**config.mk**
```make
export PLATFORM = asap7
export DESIGN_NAME = spi_slave_reg
export DESIGN_NICKNAME = d
export VERILOG_FILES = /design/src/rtl/spi_slave_reg.sv
export SDC_FILE = /design/constraint.sdc
export NUM_CORES = 1
export LEC_CHECK = 0
export BUFFER_PORTS_ARGS = -buffer_cell BUFx2_ASAP7_75t_R
export CAP_MARGIN = 20
export CORE_MARGIN = 1
export CORE_UTILIZATION = 55
export CORNER = WC
export DETAILED_ROUTE_END_ITERATION = 12
export PLACE_DENSITY = 0.75
export REMOVE_ABC_BUFFERS = 1
export SLEW_MARGIN = 20
export SYNTH_ARGS = -nofsm -noshare
export SYNTH_HDL_FRONTEND = slang
export SYNTH_SLANG_ARGS = --single-unit
export TNS_END_PERCENT = 50
```
**constraint.sdc**
```tcl
# times in ps, capacitances in fF
create_clock -name clk_i -period 445 [get_ports clk_i]
set_input_delay 22.25 -clock clk_i [delete_from_list [all_inputs] [get_ports clk_i]]
set_output_delay 22.25 -clock clk_i [all_outputs]
set_load 10 [all_outputs]
```
**src/rtl/spi_slave_reg.sv**
```systemverilog
// SPI mode-0 slave exposing a four-entry 8-bit register file.
// Frame: {W,5'bx,addr[1:0]} then one data byte; reads return slv_reg[addr].
module spi_slave_reg #(
   parameter logic [7:0]  REG_INIT    = 8'h00,
   parameter int unsigned SYNC_STAGES = 2
) (
   input  logic       clk_i,
   input  logic       rst_ni,
   input  logic       sclk_i,
   input  logic       mosi_i,
   input  logic       cs_n_i,
   output logic       miso_o,
   output logic [7:0] slv_reg0_o,
   output logic [7:0] slv_reg1_o,
   output logic [7:0] slv_reg2_o,
   output logic [7:0] slv_reg3_o,
   output logic       wr_done_o
);

   typedef enum logic [1:0] {
      IDLE = 2'd0,
      CMD  = 2'd1,
      DATA = 2'd2,
      DONE = 2'd3
   } state_e;

   logic [SYNC_STAGES-1:0] sclk_sync_q;
   logic [SYNC_STAGES-1:0] mosi_sync_q;
   logic [SYNC_STAGES-1:0] cs_sync_q;
   logic [SYNC_STAGES-1:0] vld_q;
   logic                   sclk_s, mosi_s, cs_s;
   logic                   sclk_prev_q;
   logic                   rise, fall;

   state_e     state_q, state_d;
   logic [3:0] cnt_q, cnt_d;
   logic [6:0] rx_q, rx_d;
   logic [7:0] rx_byte;
   logic [7:0] tx_q, tx_d;
   logic       w_q, w_d;
   logic [1:0] addr_q, addr_d;
   logic       first_q, first_d;
   logic       wr_q, wr_d;
   logic       armed_q, armed_d;
   logic [7:0] regs_q [4];
   logic [7:0] regs_d [4];

   always_ff @(posedge clk_i or negedge rst_ni) begin
      if (!rst_ni) begin
         sclk_sync_q <= '0;
         mosi_sync_q <= '0;
         cs_sync_q   <= '1;
         vld_q       <= '0;
         sclk_prev_q <= 1'b0;
      end else begin
         sclk_sync_q <= {sclk_sync_q[SYNC_STAGES-2:0], sclk_i};
         mosi_sync_q <= {mosi_sync_q[SYNC_STAGES-2:0], mosi_i};
         cs_sync_q   <= {cs_sync_q[SYNC_STAGES-2:0], cs_n_i};
         vld_q       <= {vld_q[SYNC_STAGES-2:0], 1'b1};
         sclk_prev_q <= sclk_s;
      end
   end

   assign sclk_s  = sclk_sync_q[SYNC_STAGES-1];
   assign mosi_s  = mosi_sync_q[SYNC_STAGES-1];
   assign cs_s    = cs_sync_q[SYNC_STAGES-1];
   assign rise    = sclk_s & ~sclk_prev_q;
   assign fall    = ~sclk_s & sclk_prev_q;
   assign rx_byte = {rx_q, mosi_s};

   // A frame may only start once cs_n has really been seen high after the
   // synchronizer has flushed, so a cs_n held low across reset is ignored.
   always_comb begin
      state_d = state_q;
      cnt_d   = cnt_q;
      rx_d    = rx_q;
      tx_d    = tx_q;
      w_d     = w_q;
      addr_d  = addr_q;
      first_d = first_q;
      wr_d    = 1'b0;
      regs_d  = regs_q;
      armed_d = armed_q | (vld_q[SYNC_STAGES-1] & cs_s);
      unique case (state_q)
         IDLE: begin
            cnt_d   = '0;
            rx_d    = '0;
            tx_d    = '0;
            first_d = 1'b0;
            if (armed_q && !cs_s) state_d = CMD;
         end
         CMD: begin
            if (rise) begin
               rx_d  = rx_byte[6:0];
               cnt_d = cnt_q + 4'd1;
               if (cnt_q == 4'd7) begin
                  w_d     = rx_q[6];
                  addr_d  = {rx_q[0], mosi_s};
                  first_d = 1'b1;
                  state_d = DATA;
               end
            end
         end
         DATA: begin
            if (rise) begin
               rx_d  = rx_byte[6:0];
               cnt_d = cnt_q + 4'd1;
               if (cnt_q == 4'd15) begin
                  state_d = DONE;
                  if (w_q) begin
                     regs_d[addr_q] = rx_byte;
                     wr_d           = 1'b1;
                  end
               end
            end
            if (fall) begin
               first_d = 1'b0;
               tx_d    = first_q ? regs_q[addr_q] : {tx_q[6:0], 1'b0};
            end
         end
         DONE: begin
            state_d = DONE;
         end
      endcase
      if (cs_s && state_q != IDLE) begin
         state_d = IDLE;
         wr_d    = 1'b0;
         regs_d  = regs_q;
      end
   end

   always_ff @(posedge clk_i or negedge rst_ni) begin
      if (!rst_ni) begin
         state_q <= IDLE;
         cnt_q   <= '0;
         rx_q    <= '0;
         tx_q    <= '0;
         w_q     <= 1'b0;
         addr_q  <= '0;
         first_q <= 1'b0;
         wr_q    <= 1'b0;
         armed_q <= 1'b0;
         for (int i = 0; i < 4; i++) regs_q[i] <= REG_INIT;
      end else begin
         state_q <= state_d;
         cnt_q   <= cnt_d;
         rx_q    <= rx_d;
         tx_q    <= tx_d;
         w_q     <= w_d;
         addr_q  <= addr_d;
         first_q <= first_d;
         wr_q    <= wr_d;
         armed_q <= armed_d;
         regs_q  <= regs_d;
      end
   end

   assign miso_o     = tx_q[7] & ~cs_s & ((state_q == DATA) | (state_q == DONE));
   assign wr_done_o  = wr_q;
   assign slv_reg0_o = regs_q[0];
   assign slv_reg1_o = regs_q[1];
   assign slv_reg2_o = regs_q[2];
   assign slv_reg3_o = regs_q[3];

endmodule

```
Word level (Yosys, flattened, before mapping):

Index checks and enable logic that the tools add are counted.

* bitwise logic cells: 12
* magnitude comparators: 2
* mux-type cells: 29
* equal/unequal tests: 14
* $add $sub $neg: 1
* reductions and logical operators: 16

Operators with widths (count)
* 8-bit two-way mux: 5
* 32-bit bitwise mux: 1
* 8-bit binary-select mux with 2-bit select: 1
* 8-bit demux with 2-bit select: 1
* 8-bit case mux with 2 select lines: 1
* 3-bit inequality test (second input constant): 5
* 7-bit case mux with 2 select lines: 1
* 2-bit two-way mux: 6
* 5-bit AND reduction: 2
* 1-bit two-way mux: 8
* 2-bit case mux with 4 select lines: 1
* 4-bit case mux with 2 select lines: 1
* 7-bit two-way mux: 1
* 2-bit inequality test (second input constant): 3
* 2-bit nonzero test: 3
* 1-bit AND: 5
* 4-bit by 1-bit adder with 4-bit output (second input constant): 1
* 2-bit == test (second input constant): 2
* 4-bit by 3-bit == test with 1-bit output (second input constant): 1
* 4-bit == test (second input constant): 1
* 4-bit two-way mux: 1
* 1-bit NOT: 4
* 2-bit AND reduction: 2
* 4-bit AND reduction: 1
* other kinds (13): 16

* input port bits: 5
* register bits: 68
* output and inout port bits: 34
* logic and storage cells: 92

Depth between registers and ports, before layout:

Gate-level depths: netlist (run 1).

* word-level depth: 7
* mapped depth: 7
* mapped depth without buffers: 4

Least setup slack after synthesis (run 1):

Ideal clock, no wire load.

* kind: register to register
* start: register cnt_q[0]
* end: register regs_q, in the netlist slv_reg1_o[7]
* setup time: 12.7 ps
* buffers on the path: 2
* arrival time: 414.0 ps
* period minus slack after synthesis: 426.7 ps
* stages on the path, launching flop included: 7
* setup slack: 18.3 ps
* cells stage by stage: DFFASRHQNx1 BUFx6f OR4x1 OR5x2 BUFx6f OR4x1 OA21x2

* longest elaborated chain between the ends: 2

RTL lines
* from (decl): RTL line 36 `logic [3:0] cnt_q, cnt_d;`
* from (signal assigned): RTL line 146 `cnt_q <= cnt_d;`
* 4-bit == test: RTL line 108 `if (cnt_q == 4'd15) begin`
* 5-bit AND reduction (no line)
* to (signal assigned): RTL line 154 `regs_q <= regs_d;`
* to (decl): RTL line 45 `logic [7:0] regs_q [4];`

Every way passes these cells.
A chain may end at the register's enable or synchronous reset.

Final worst setup path (run 1):

* start: register cnt_q[0]
* end: register regs_q, in the netlist slv_reg3_o[2]

The elaborated chain is that of the path after synthesis.

==> results of run 1 <==
==> repair_timing <==
| item | CTS | global route |
|---|---|---|
| hold buffers | 17 | 0 |
| setup buffers | 0 | 0 |
| endpoints found under the hold margin | 44 | 0 |
==> logic make-up after synthesis <==
| group | after synthesis | share of synthesized area [%] |
|---|---|---|
| XOR/XNOR | 1 | 0.321 |
| other | 1 | 0.0875 |
| buffers and inverters | 93 | 10.4 |
| adder cells (fa/ha/maj) | 1 | 0.263 |
| AND/OR/NAND/NOR | 100 | 19.5 |
| AO/OA/AOI/OAI | 81 | 17.8 |
| flip-flops | 68 | 51.6 |
==> final cells by class <==
| class | count | area share (%) |
|---|---|---|
| multi-input cells | 183 | 31.7 |
| inverters | 64 | 4.69 |
| tie cells | 69 | 5.05 |
| repair buffers | 74 | 9.49 |
| well taps | 70 | 3.42 |
| flip-flops and latches | 68 | 43.2 |
| clock buffers | 15 | 2.49 |
==> sequential cells by signal (all words and copies together), names as in the netlist <==
signal / cells
addr_q: 2
armed_q: 1
cnt_q: 4
cs_sync_q: 2
first_q: 1
mosi_sync_q: 2
rx_q: 7
sclk_prev_q: 1
sclk_sync_q: 2
slv_reg0_o: 8
slv_reg1_o: 8
slv_reg2_o: 8
slv_reg3_o: 8
state_q: 2
tx_q: 8
vld_q: 2
w_q: 1
wr_done_o: 1
==> through the flow <==
stage / cell area, um2 / std cells / setup TNS [ps] / total power [mW]
2_1_floorplan: 50.5 / 384 / -602 / 0.102
3_3_place_gp: 56.9 / 511 / 0 / 0.108
3_5_place_dp: 56.9 / 511 / 0 / 0.108
4_1_cts: 59.7 / 543 / 0 / 0.197
5_1_grt: 59.7 / 543 / 0 / 0.203
6_report: 59.7 / 543 / 0 / 0.197
==> per-layer routing <==
layer,GRT usage [%],vias up,routed length [um]
M3,20.0,296,531
M7,0,-,0
M6,0,0,0
M1,-,1357,-
M5,2.82,0,26
M2,22.3,2028,365
M4,2.27,35,123
==> worst max-delay path, cell delays in order, from the launching register on <==
cell and delay, ps:
DFFASRHQNx1 112, OR4x1 70, OR5x2 90, BUFx6f 45, OR4x2 74, OA21x2 29
==> report_power, final <==
part           switching [mW]  internal (mW)  leakage, nW
sequential            0.00197         0.0855          131
clock                  0.0461         0.0429         24.0
combinational          0.0134        0.00625          490
==> cell usage in the layout, fill, tap and decap left out, types with 7 or more instances in the layout <==
master and instances:
AO21x1 7, AO32x1 8, BUFx2 79, DFFASRHQNx1 68, INVx1 64, NAND2x1 23, OA211x2 9, OA21x2 39
OAI22x1 7, OR3x1 10, OR4x1 38, TIEHIx1 69
==> path summary, 6_finish.rpt <==
| kind | start | end | depth (start not counted) |
|---|---|---|---|
| max | cnt_q[0] | slv_reg3_o[2] | 5 |
| min | rst_ni | cs_sync_q[1] | 5 |
| max reg2reg | cnt_q[0] | slv_reg3_o[2] | 5 |
| min reg2reg | cs_sync_q[0] | cs_sync_q[1] | 1 |
| max in group asynchronous | rst_ni | sclk_prev_q | 5 |
| min in group clk_i | mosi_i | mosi_sync_q[0] | 5 |
==> results.json, run 1 <==
{
  "track_usage_pct": 9.68,
  "crit_fanout": 33,
  "ir_worst_vdd_uv": 1170,
  "finalHoldViolations": 0,
  "port_buffers": 38,
  "initial_core_util_pct": 55.6,
  "syn_area_um2": 50.0,
  "synth_top_area_cell": "DFFASRHQNx1",
  "ys_seq_area_share_pct": 51.6,
  "timing.final.crit_share_pct": 97.4,
  "place_congestion": 0.572,
  "rows": 35,
  "ys_types": 29,
  "die_w_um": 11.5,
  "root_buffer": "BUFx2",
  "dp_hpwl_um": 713,
  "synth.area.top_cells": "DFFASRHQNx1 52%, OA21x2 8.0%, OR4x1 7.8%, INVx1 5.6%, NAND2x1 4.0%",
  "setup_viol": 0,
  "synth_top_area_share_pct": 51.6,
  "drive_gt1_share_pct": 31.7,
  "nNetsFinal": 474,
  "synth_commonest_cells": "68 x DFFASRHQNx1, 64 x INVx1, 39 x OA21x2",
  "yosysMostFrequentCell": "DFFASRHQNx1",
  "clock_skew_ps": 8.67,
  "post-route-min-period_ps": 434,
  "crit_type": "flip-flop to flip-flop",
  "power_density_nw_per_um2": 3290,
  "antenna_cells": 0,
  "cts_tree": "built",
  "h-tree-depth": 3,
  "path_clk_slew_ps": 50,
  "ys_warn_count": 1,
  "die_h_um": 11.5,
  "rrSetupSlack_ps": 11,
  "yosys_register_bits": 68,
  "grt_pass1_vias": 3294,
  "tightest_slew_ps": 157,
  "clockBufferDepth": 2,
  "ioPinCount": 39,
  "worst_setup_path_end_kind": "flip-flop",
  "syn_inst": 345,
  "drv_slew": 0,
  "via_count": 3716,
  "multi_input_area_um2": 18.9,
  "leakagePower_nw": 644,
  "synthToLayoutAreaGrowth_pct": 19.5,
  "cap_violations": 0,
  "status": "completed",
  "critPathArrivalTime_ps": 525,
  "rsz0062_at_grt": "no",
  "clk_latency_ps": 94,
  "ys.flop_type": "DFFASRHQNx1",
  "timing.fmax_mhz": 2310,
  "n_fill_cell": 503,
  "worstPathRequired_ps": 536,
  "vias_per_cell": 6.84,
  "grt_pass1_wl_um": 1640,
  "fin_util_pct": 66.5,
  "grt_overflow_total": 0,
  "initialDrtViolationCount": 155,
  "post-place-ws_ps": 24.7,
  "firstDrtPassIters": 4,
  "grt_max_degree": 40,
  "cts.sinks": 68,
  "dieArea_um2": 133,
  "wire_per_inst_um": 1.93,
  "maxSlewHeadroom_pct": 50.8,
  "setup_ws_ps": 11.4,
  "crit_path_start_kind": "flip-flop",
  "drc": 0,
  "drt-total-wl_um": 1050,
  "ant_nets": 0,
  "hp-class": "input pin to asynchronous set/reset pin",
  "regArea_um2": 25.8,
  "async_reset_ff_share_pct": 100,
  "syn_avg_cell_area_um2": 0.145,
  "cts_made_buffers": 9,
  "core_um2": 89.8,
  "finalHoldWorstSlack_ps": 11.7
}
(Power assumes the default switching activity.)
==> inputs of run 2 (changes only) <==
- CORE_UTILIZATION: 55 -> 50
- PLACE_DENSITY: 0.75 -> 0.69
- clock period: 445 -> 525 ps (I/O delays scaled with it)
==> run 2 against run 1 <==
- design area is 0.42% lower
- die area is 8.2% higher
- critical path depth is 1 lower
- worst hold slack worse by 4.1 ps
- clock-buffer cell count is 1 lower
- clock power is 6.7% lower
- sequential cell count stayed put
- via count is 1.3% lower
- utilization is 4.9 points lower
- register-to-register slack better by 53 ps
- critical endpoint is now miso_o
==> results.json, run 2 (synthesis results as in run 1) <==
{
  "grt_pass1_wl_um": 1670,
  "place_congestion": 0.556,
  "path_delay_family": "flip-flops",
  "cp_num_buf_inv": 3,
  "worstPathRequired_ps": 499,
  "crit_top_cell": "BUFx2",
  "power_density_nw_per_um2": 2930,
  "tightest_slew_ps": 183,
  "drive_gt1_share_pct": 31.0,
  "ant_nets": 0,
  "cts_made_buffers": 9,
  "rsz0062_at_grt": "no",
  "post-route-min-period_ps": 462,
  "cts.sinks": 68,
  "drt-total-wl_um": 1040,
  "status": "completed",
  "r2r_start": "cnt_q[0]",
  "timing.final.crit_share_pct": 87.9,
  "path_cells": "INVx1 > BUFx2 > AND3x1 > BUFx2",
  "vias_per_cell": 6.79,
  "setup_viol": 0,
  "root_buffer": "BUFx2",
  "ir_worst_vdd_uv": 1030,
  "dieArea_um2": 144,
  "grt_max_degree": 48,
  "p_sw_share_pct": 31.6,
  "critPathArrivalTime_ps": 435,
  "synthToLayoutAreaGrowth_pct": 19.0,
  "layout_common_cells": "73 x BUFx2, 69 x TIEHIx1, 68 x DFFASRHQNx1",
  "via_count": 3667,
  "holdBufCountCts": 16,
  "die_w_um": 12.0,
  "clk_latency_ps": 95,
  "clkPwrFrac_pct": 47.7,
  "intPower_mw": 0.119,
  "worstReg2RegEnd": "slv_reg3_o[0]",
  "cts_tree": "built",
  "crit_path_start_kind": "flip-flop",
  "clock_skew_ps": 9.43,
  "nNetsFinal": 468,
  "slowest_stage": "DFFASRHQNx1",
  "port_buffers": 38,
  "cpPeakStageDelay_ps": 153,
  "timing.fmax_mhz": 2170,
  "leakagePower_nw": 637,
  "cap_violations": 0,
  "r2r.worst_path.cells": 4,
  "wire_per_inst_um": 1.93,
  "hp-class": "input pin to asynchronous set/reset pin",
  "finalHoldViolations": 0,
  "combPwrFrac_pct": 9.9,
  "die_h_um": 12.0,
  "crit_type": "flip-flop to output pin",
  "track_usage_pct": 9.00,
  "power_frac_seq_pct": 42.5,
  "h-tree-depth": 3,
  "drv_slew": 0,
  "maxSlewHeadroom_pct": 42.9,
  "mostFrequentLayoutCell": "BUFx2",
  "rrSetupSlack_ps": 64,
  "post-cts-setup-buffers": 0,
  "fin_setup_tns_ps": 0,
  "clockBufferDepth": 2,
  "initial_core_util_pct": 51.8,
  "worst_setup_path_end_kind": "output pin",
  "drc": 0,
  "initialDrtViolationCount": 76,
  "dp_hpwl_um": 715,
  "grt_overflow_total": 0,
  "crit_fanout": 11,
  "p_sw_mw": 0.0551,
  "finalHoldWorstSlack_ps": 7.57,
  "antenna_cells": 0,
  "firstDrtPassIters": 4,
  "rows": 36,
  "core_um2": 96.6,
  "grt_pass1_vias": 3304,
  "path_clk_slew_ps": 53,
  "ioPinCount": 39
}
-- run 2: area by class of cell --
class	instances	area, um2
fill	547	37.1
sequential	68	25.8
multi-input combinational	183	18.9
timing repair buffer	68	5.13
tie	69	3.02
inverter	64	2.80
tap	72	2.10
clock buffer	14	1.56
clock inverter	2	0.160
-- run 2: worst register-to-register path: stages (launching register included) --
cell	delay [ps]
DFFASRHQNx1	103
OR4x1	66
OR5x2	157
OR4x2	103
OA21x2	30
-- run 2: per-layer routing --
metal  global-route usage [%]  vias up  wire, um
M2                       21.7     2030       392
M6                          0        0         0
M7                          0        -         0
M1                          -     1346         -
M5                       2.02        0        22
M3                       17.7      256       506
M4                       2.77       35       118
-- run 2: how the worst max path moves through the flow --
stage	start	cells after the start	to	slack (ps)
2_1_floorplan	addr_q[0]	4	tx_q[1]	47
4_1_cts	state_q[1]	4	miso_o	63
3_3_place_gp	cnt_q[1]	4	slv_reg3_o[0]	81
3_5_place_dp	cnt_q[1]	4	slv_reg3_o[0]	79
5_1_grt	state_q[1]	4	miso_o	43
6_report	state_q[1]	4	miso_o	63
-- run 2: per-stage QoR --
step / setup WS, ps / area (um2) / std cells / power, mW / utilization [%]
global placement: 81.0 / 56.5 / 507 / 0.0913 / 58.5
finish: 63.5 / 59.5 / 540 / 0.174 / 61.6
detailed placement: 79.4 / 56.5 / 507 / 0.0915 / 58.5
global route: 42.7 / 59.5 / 540 / 0.180 / 61.6
CTS: 63.2 / 59.4 / 539 / 0.174 / 61.5
floorplan: 47.1 / 50.5 / 384 / 0.0862 / -
-- run 2: power by group through the flow --
stage	Sequential (mW)	Clock [mW]	Combinational (mW)
6_report	0.0740	0.0831	0.0172
5_1_grt	0.0741	0.0873	0.0182
4_1_cts	0.0740	0.0831	0.0169
3_5_place_dp	0.0764	0	0.0151
3_3_place_gp	0.0764	0	0.0149
2_1_floorplan	0.0780	0	0.00814
==> inputs of run 3 (changes only) <==
==> constraint.sdc (replaced) <==
# times in ps, capacitances in fF
create_clock -name clk_i -period 500 [get_ports clk_i]
set_input_delay 25 -clock clk_i [delete_from_list [all_inputs] [get_ports clk_i]]
set_output_delay 25 -clock clk_i [all_outputs]
set_load 0.5 [all_outputs]
==> run 3 against run 2 <==
- utilization shrank 0.17 points
- clock skew rose by 0.81 ps
- design area fell by 0.27%
==> results.json, run 3 (synthesis results as in run 1) <==
{
  "clk_latency_ps": 96,
  "tightest_slew_ps": 177,
  "maxSlewHeadroom_pct": 44.7,
  "timing.fmax_mhz": 2160,
  "drc": 0,
  "vias_per_cell": 6.64,
  "worst_setup_path_end_kind": "flip-flop",
  "wl_m4_um": 105,
  "path_clk_slew_ps": 55,
  "status": "completed",
  "finalHoldViolations": 0,
  "grt_max_degree": 46,
  "place_congestion": 0.543,
  "fin_setup_tns_ps": 0,
  "dp_hpwl_um": 716,
  "leakagePower_nw": 631,
  "clkPwrFrac_pct": 44.3,
  "firstDrtPassIters": 5,
  "cts.sinks": 68,
  "initial_core_util_pct": 51.8,
  "ant_nets": 0,
  "synthToLayoutAreaGrowth_pct": 18.7,
  "slowest_stage": "OR5x2",
  "holdBufCountCts": 18,
  "rrSetupSlack_ps": 37,
  "intPower_mw": 0.113,
  "post-route-min-period_ps": 463,
  "crit_fanout": 33,
  "drv_slew": 0,
  "grt_use_m4_pct": 2.80,
  "cp_num_buf_inv": 0,
  "initialDrtViolationCount": 55,
  "grt_pass1_wl_um": 1640,
  "clockBufferDepth": 2,
  "worstReg2RegEnd": "slv_reg3_o[2]",
  "cp-endpoint": "slv_reg3_o[2]",
  "antenna_cells": 0,
  "fin_total_pwr_mw": 0.172,
  "clock_skew_ps": 10.2,
  "drt-total-wl_um": 1020,
  "p_sw_share_pct": 34.1,
  "use_m3_pct": 17.0,
  "nNetsFinal": 471,
  "finalHoldWorstSlack_ps": 22.9,
  "core_um2": 96.6,
  "worstPathRequired_ps": 592,
  "combPwrFrac_pct": 10.4,
  "cts_made_buffers": 9,
  "rows": 36,
  "drive_gt1_share_pct": 31.4,
  "dieArea_um2": 144,
  "crit_type": "flip-flop to flip-flop",
  "track_usage_pct": 8.79,
  "post-cts-setup-buffers": 0,
  "via_count": 3605,
  "power_density_nw_per_um2": 2890,
  "setup_viol": 0,
  "crit_cells": 4,
  "fin_util_pct": 61.4,
  "layout_common_cells": "79 x BUFx2, 69 x TIEHIx1, 68 x DFFASRHQNx1",
  "setup_ws_ps": 37.4,
  "root_buffer": "BUFx2",
  "rsz0062_at_grt": "no",
  "hp-class": "input pin to asynchronous set/reset pin",
  "path_delay_family": "simple AND/OR/NAND/NOR gates",
  "ioPinCount": 39,
  "wire_per_inst_um": 1.88,
  "r2r_start": "cnt_q[1]",
  "h-tree-depth": 3,
  "m2_length_um": 401,
  "power_frac_seq_pct": 45.3,
  "cap_violations": 0,
  "crit_path_start_kind": "flip-flop",
  "grt_overflow_total": 0,
  "critPathArrivalTime_ps": 554,
  "cts_tree": "built",
  "path_cells": "OR4x1 > OR5x2 > OR4x2 > OA21x2",
  "ir_worst_vdd_uv": 967,
  "cpPeakStageDelay_ps": 156,
  "grt_pass1_vias": 3331,
  "top_usage_layer": "M2",
  "die_h_um": 12.0,
  "startpoint": "cnt_q[1]",
  "mostFrequentLayoutCell": "BUFx2",
  "grt_use_m2_pct": 21.0,
  "post-place-ws_ps": 55.1,
  "p_sw_mw": 0.0585,
  "port_buffers": 38,
  "r2r.worst_path.cells": 4,
  "timing.final.crit_share_pct": 92.5,
  "wl_m3_um": 485,
  "die_w_um": 12.0
}
run 3: cell type report:
cell class,instances,area (um2)
Sequential cell,68,25.8
Timing Repair Buffer,71,5.28
Fill cell,543,37.3
Clock buffer,13,1.18
Tie cell,69,3.02
Tap cell,72,2.10
Inverter,64,2.80
Multi-Input combinational cell,183,18.9
Clock inverter,3,0.233
run 3: how the worst min path moves through the flow:
stage                endpoint  depth (start not counted)  slack [ps]   start
5_1_grt        mosi_sync_q[0]                          5          17  mosi_i
6_report         cs_sync_q[1]                          6          23  rst_ni
3_5_place_dp   mosi_sync_q[0]                          1          32  mosi_i
3_3_place_gp   sclk_sync_q[0]                          1          32  sclk_i
2_1_floorplan    cs_sync_q[0]                          0         -18  rst_ni
4_1_cts          cs_sync_q[1]                          6          20  rst_ni
run 3: per-stage QoR:
stage / instance area [um2] / std cells
finish: 59.3 / 543
global route: 59.3 / 543
CTS: 59.3 / 543
detailed placement: 56.5 / 509
global placement: 56.5 / 509
floorplan: 50.5 / 384
run 3: power by group through the flow:
stage	Combinational, mW	Clock, mW	Sequential (mW)
3_3_place_gp	0.0156	0	0.0803
2_1_floorplan	0.00853	0	0.0819
6_report	0.0178	0.0761	0.0777
3_5_place_dp	0.0157	0	0.0803
5_1_grt	0.0190	0.0803	0.0779
4_1_cts	0.0177	0.0765	0.0778
run 3: tightest hold or removal path, delay by kind of cell:
family | cells | cell delay [ps]
buffers and inverters | 6 | 145
run 3: per-layer routing:
metal	vias to the layer above	share of wire, %
M3	226	47
M5	0	3.1
M4	40	10
M1	1352	-
M7	-	0
M6	0	0
M2	1987	39
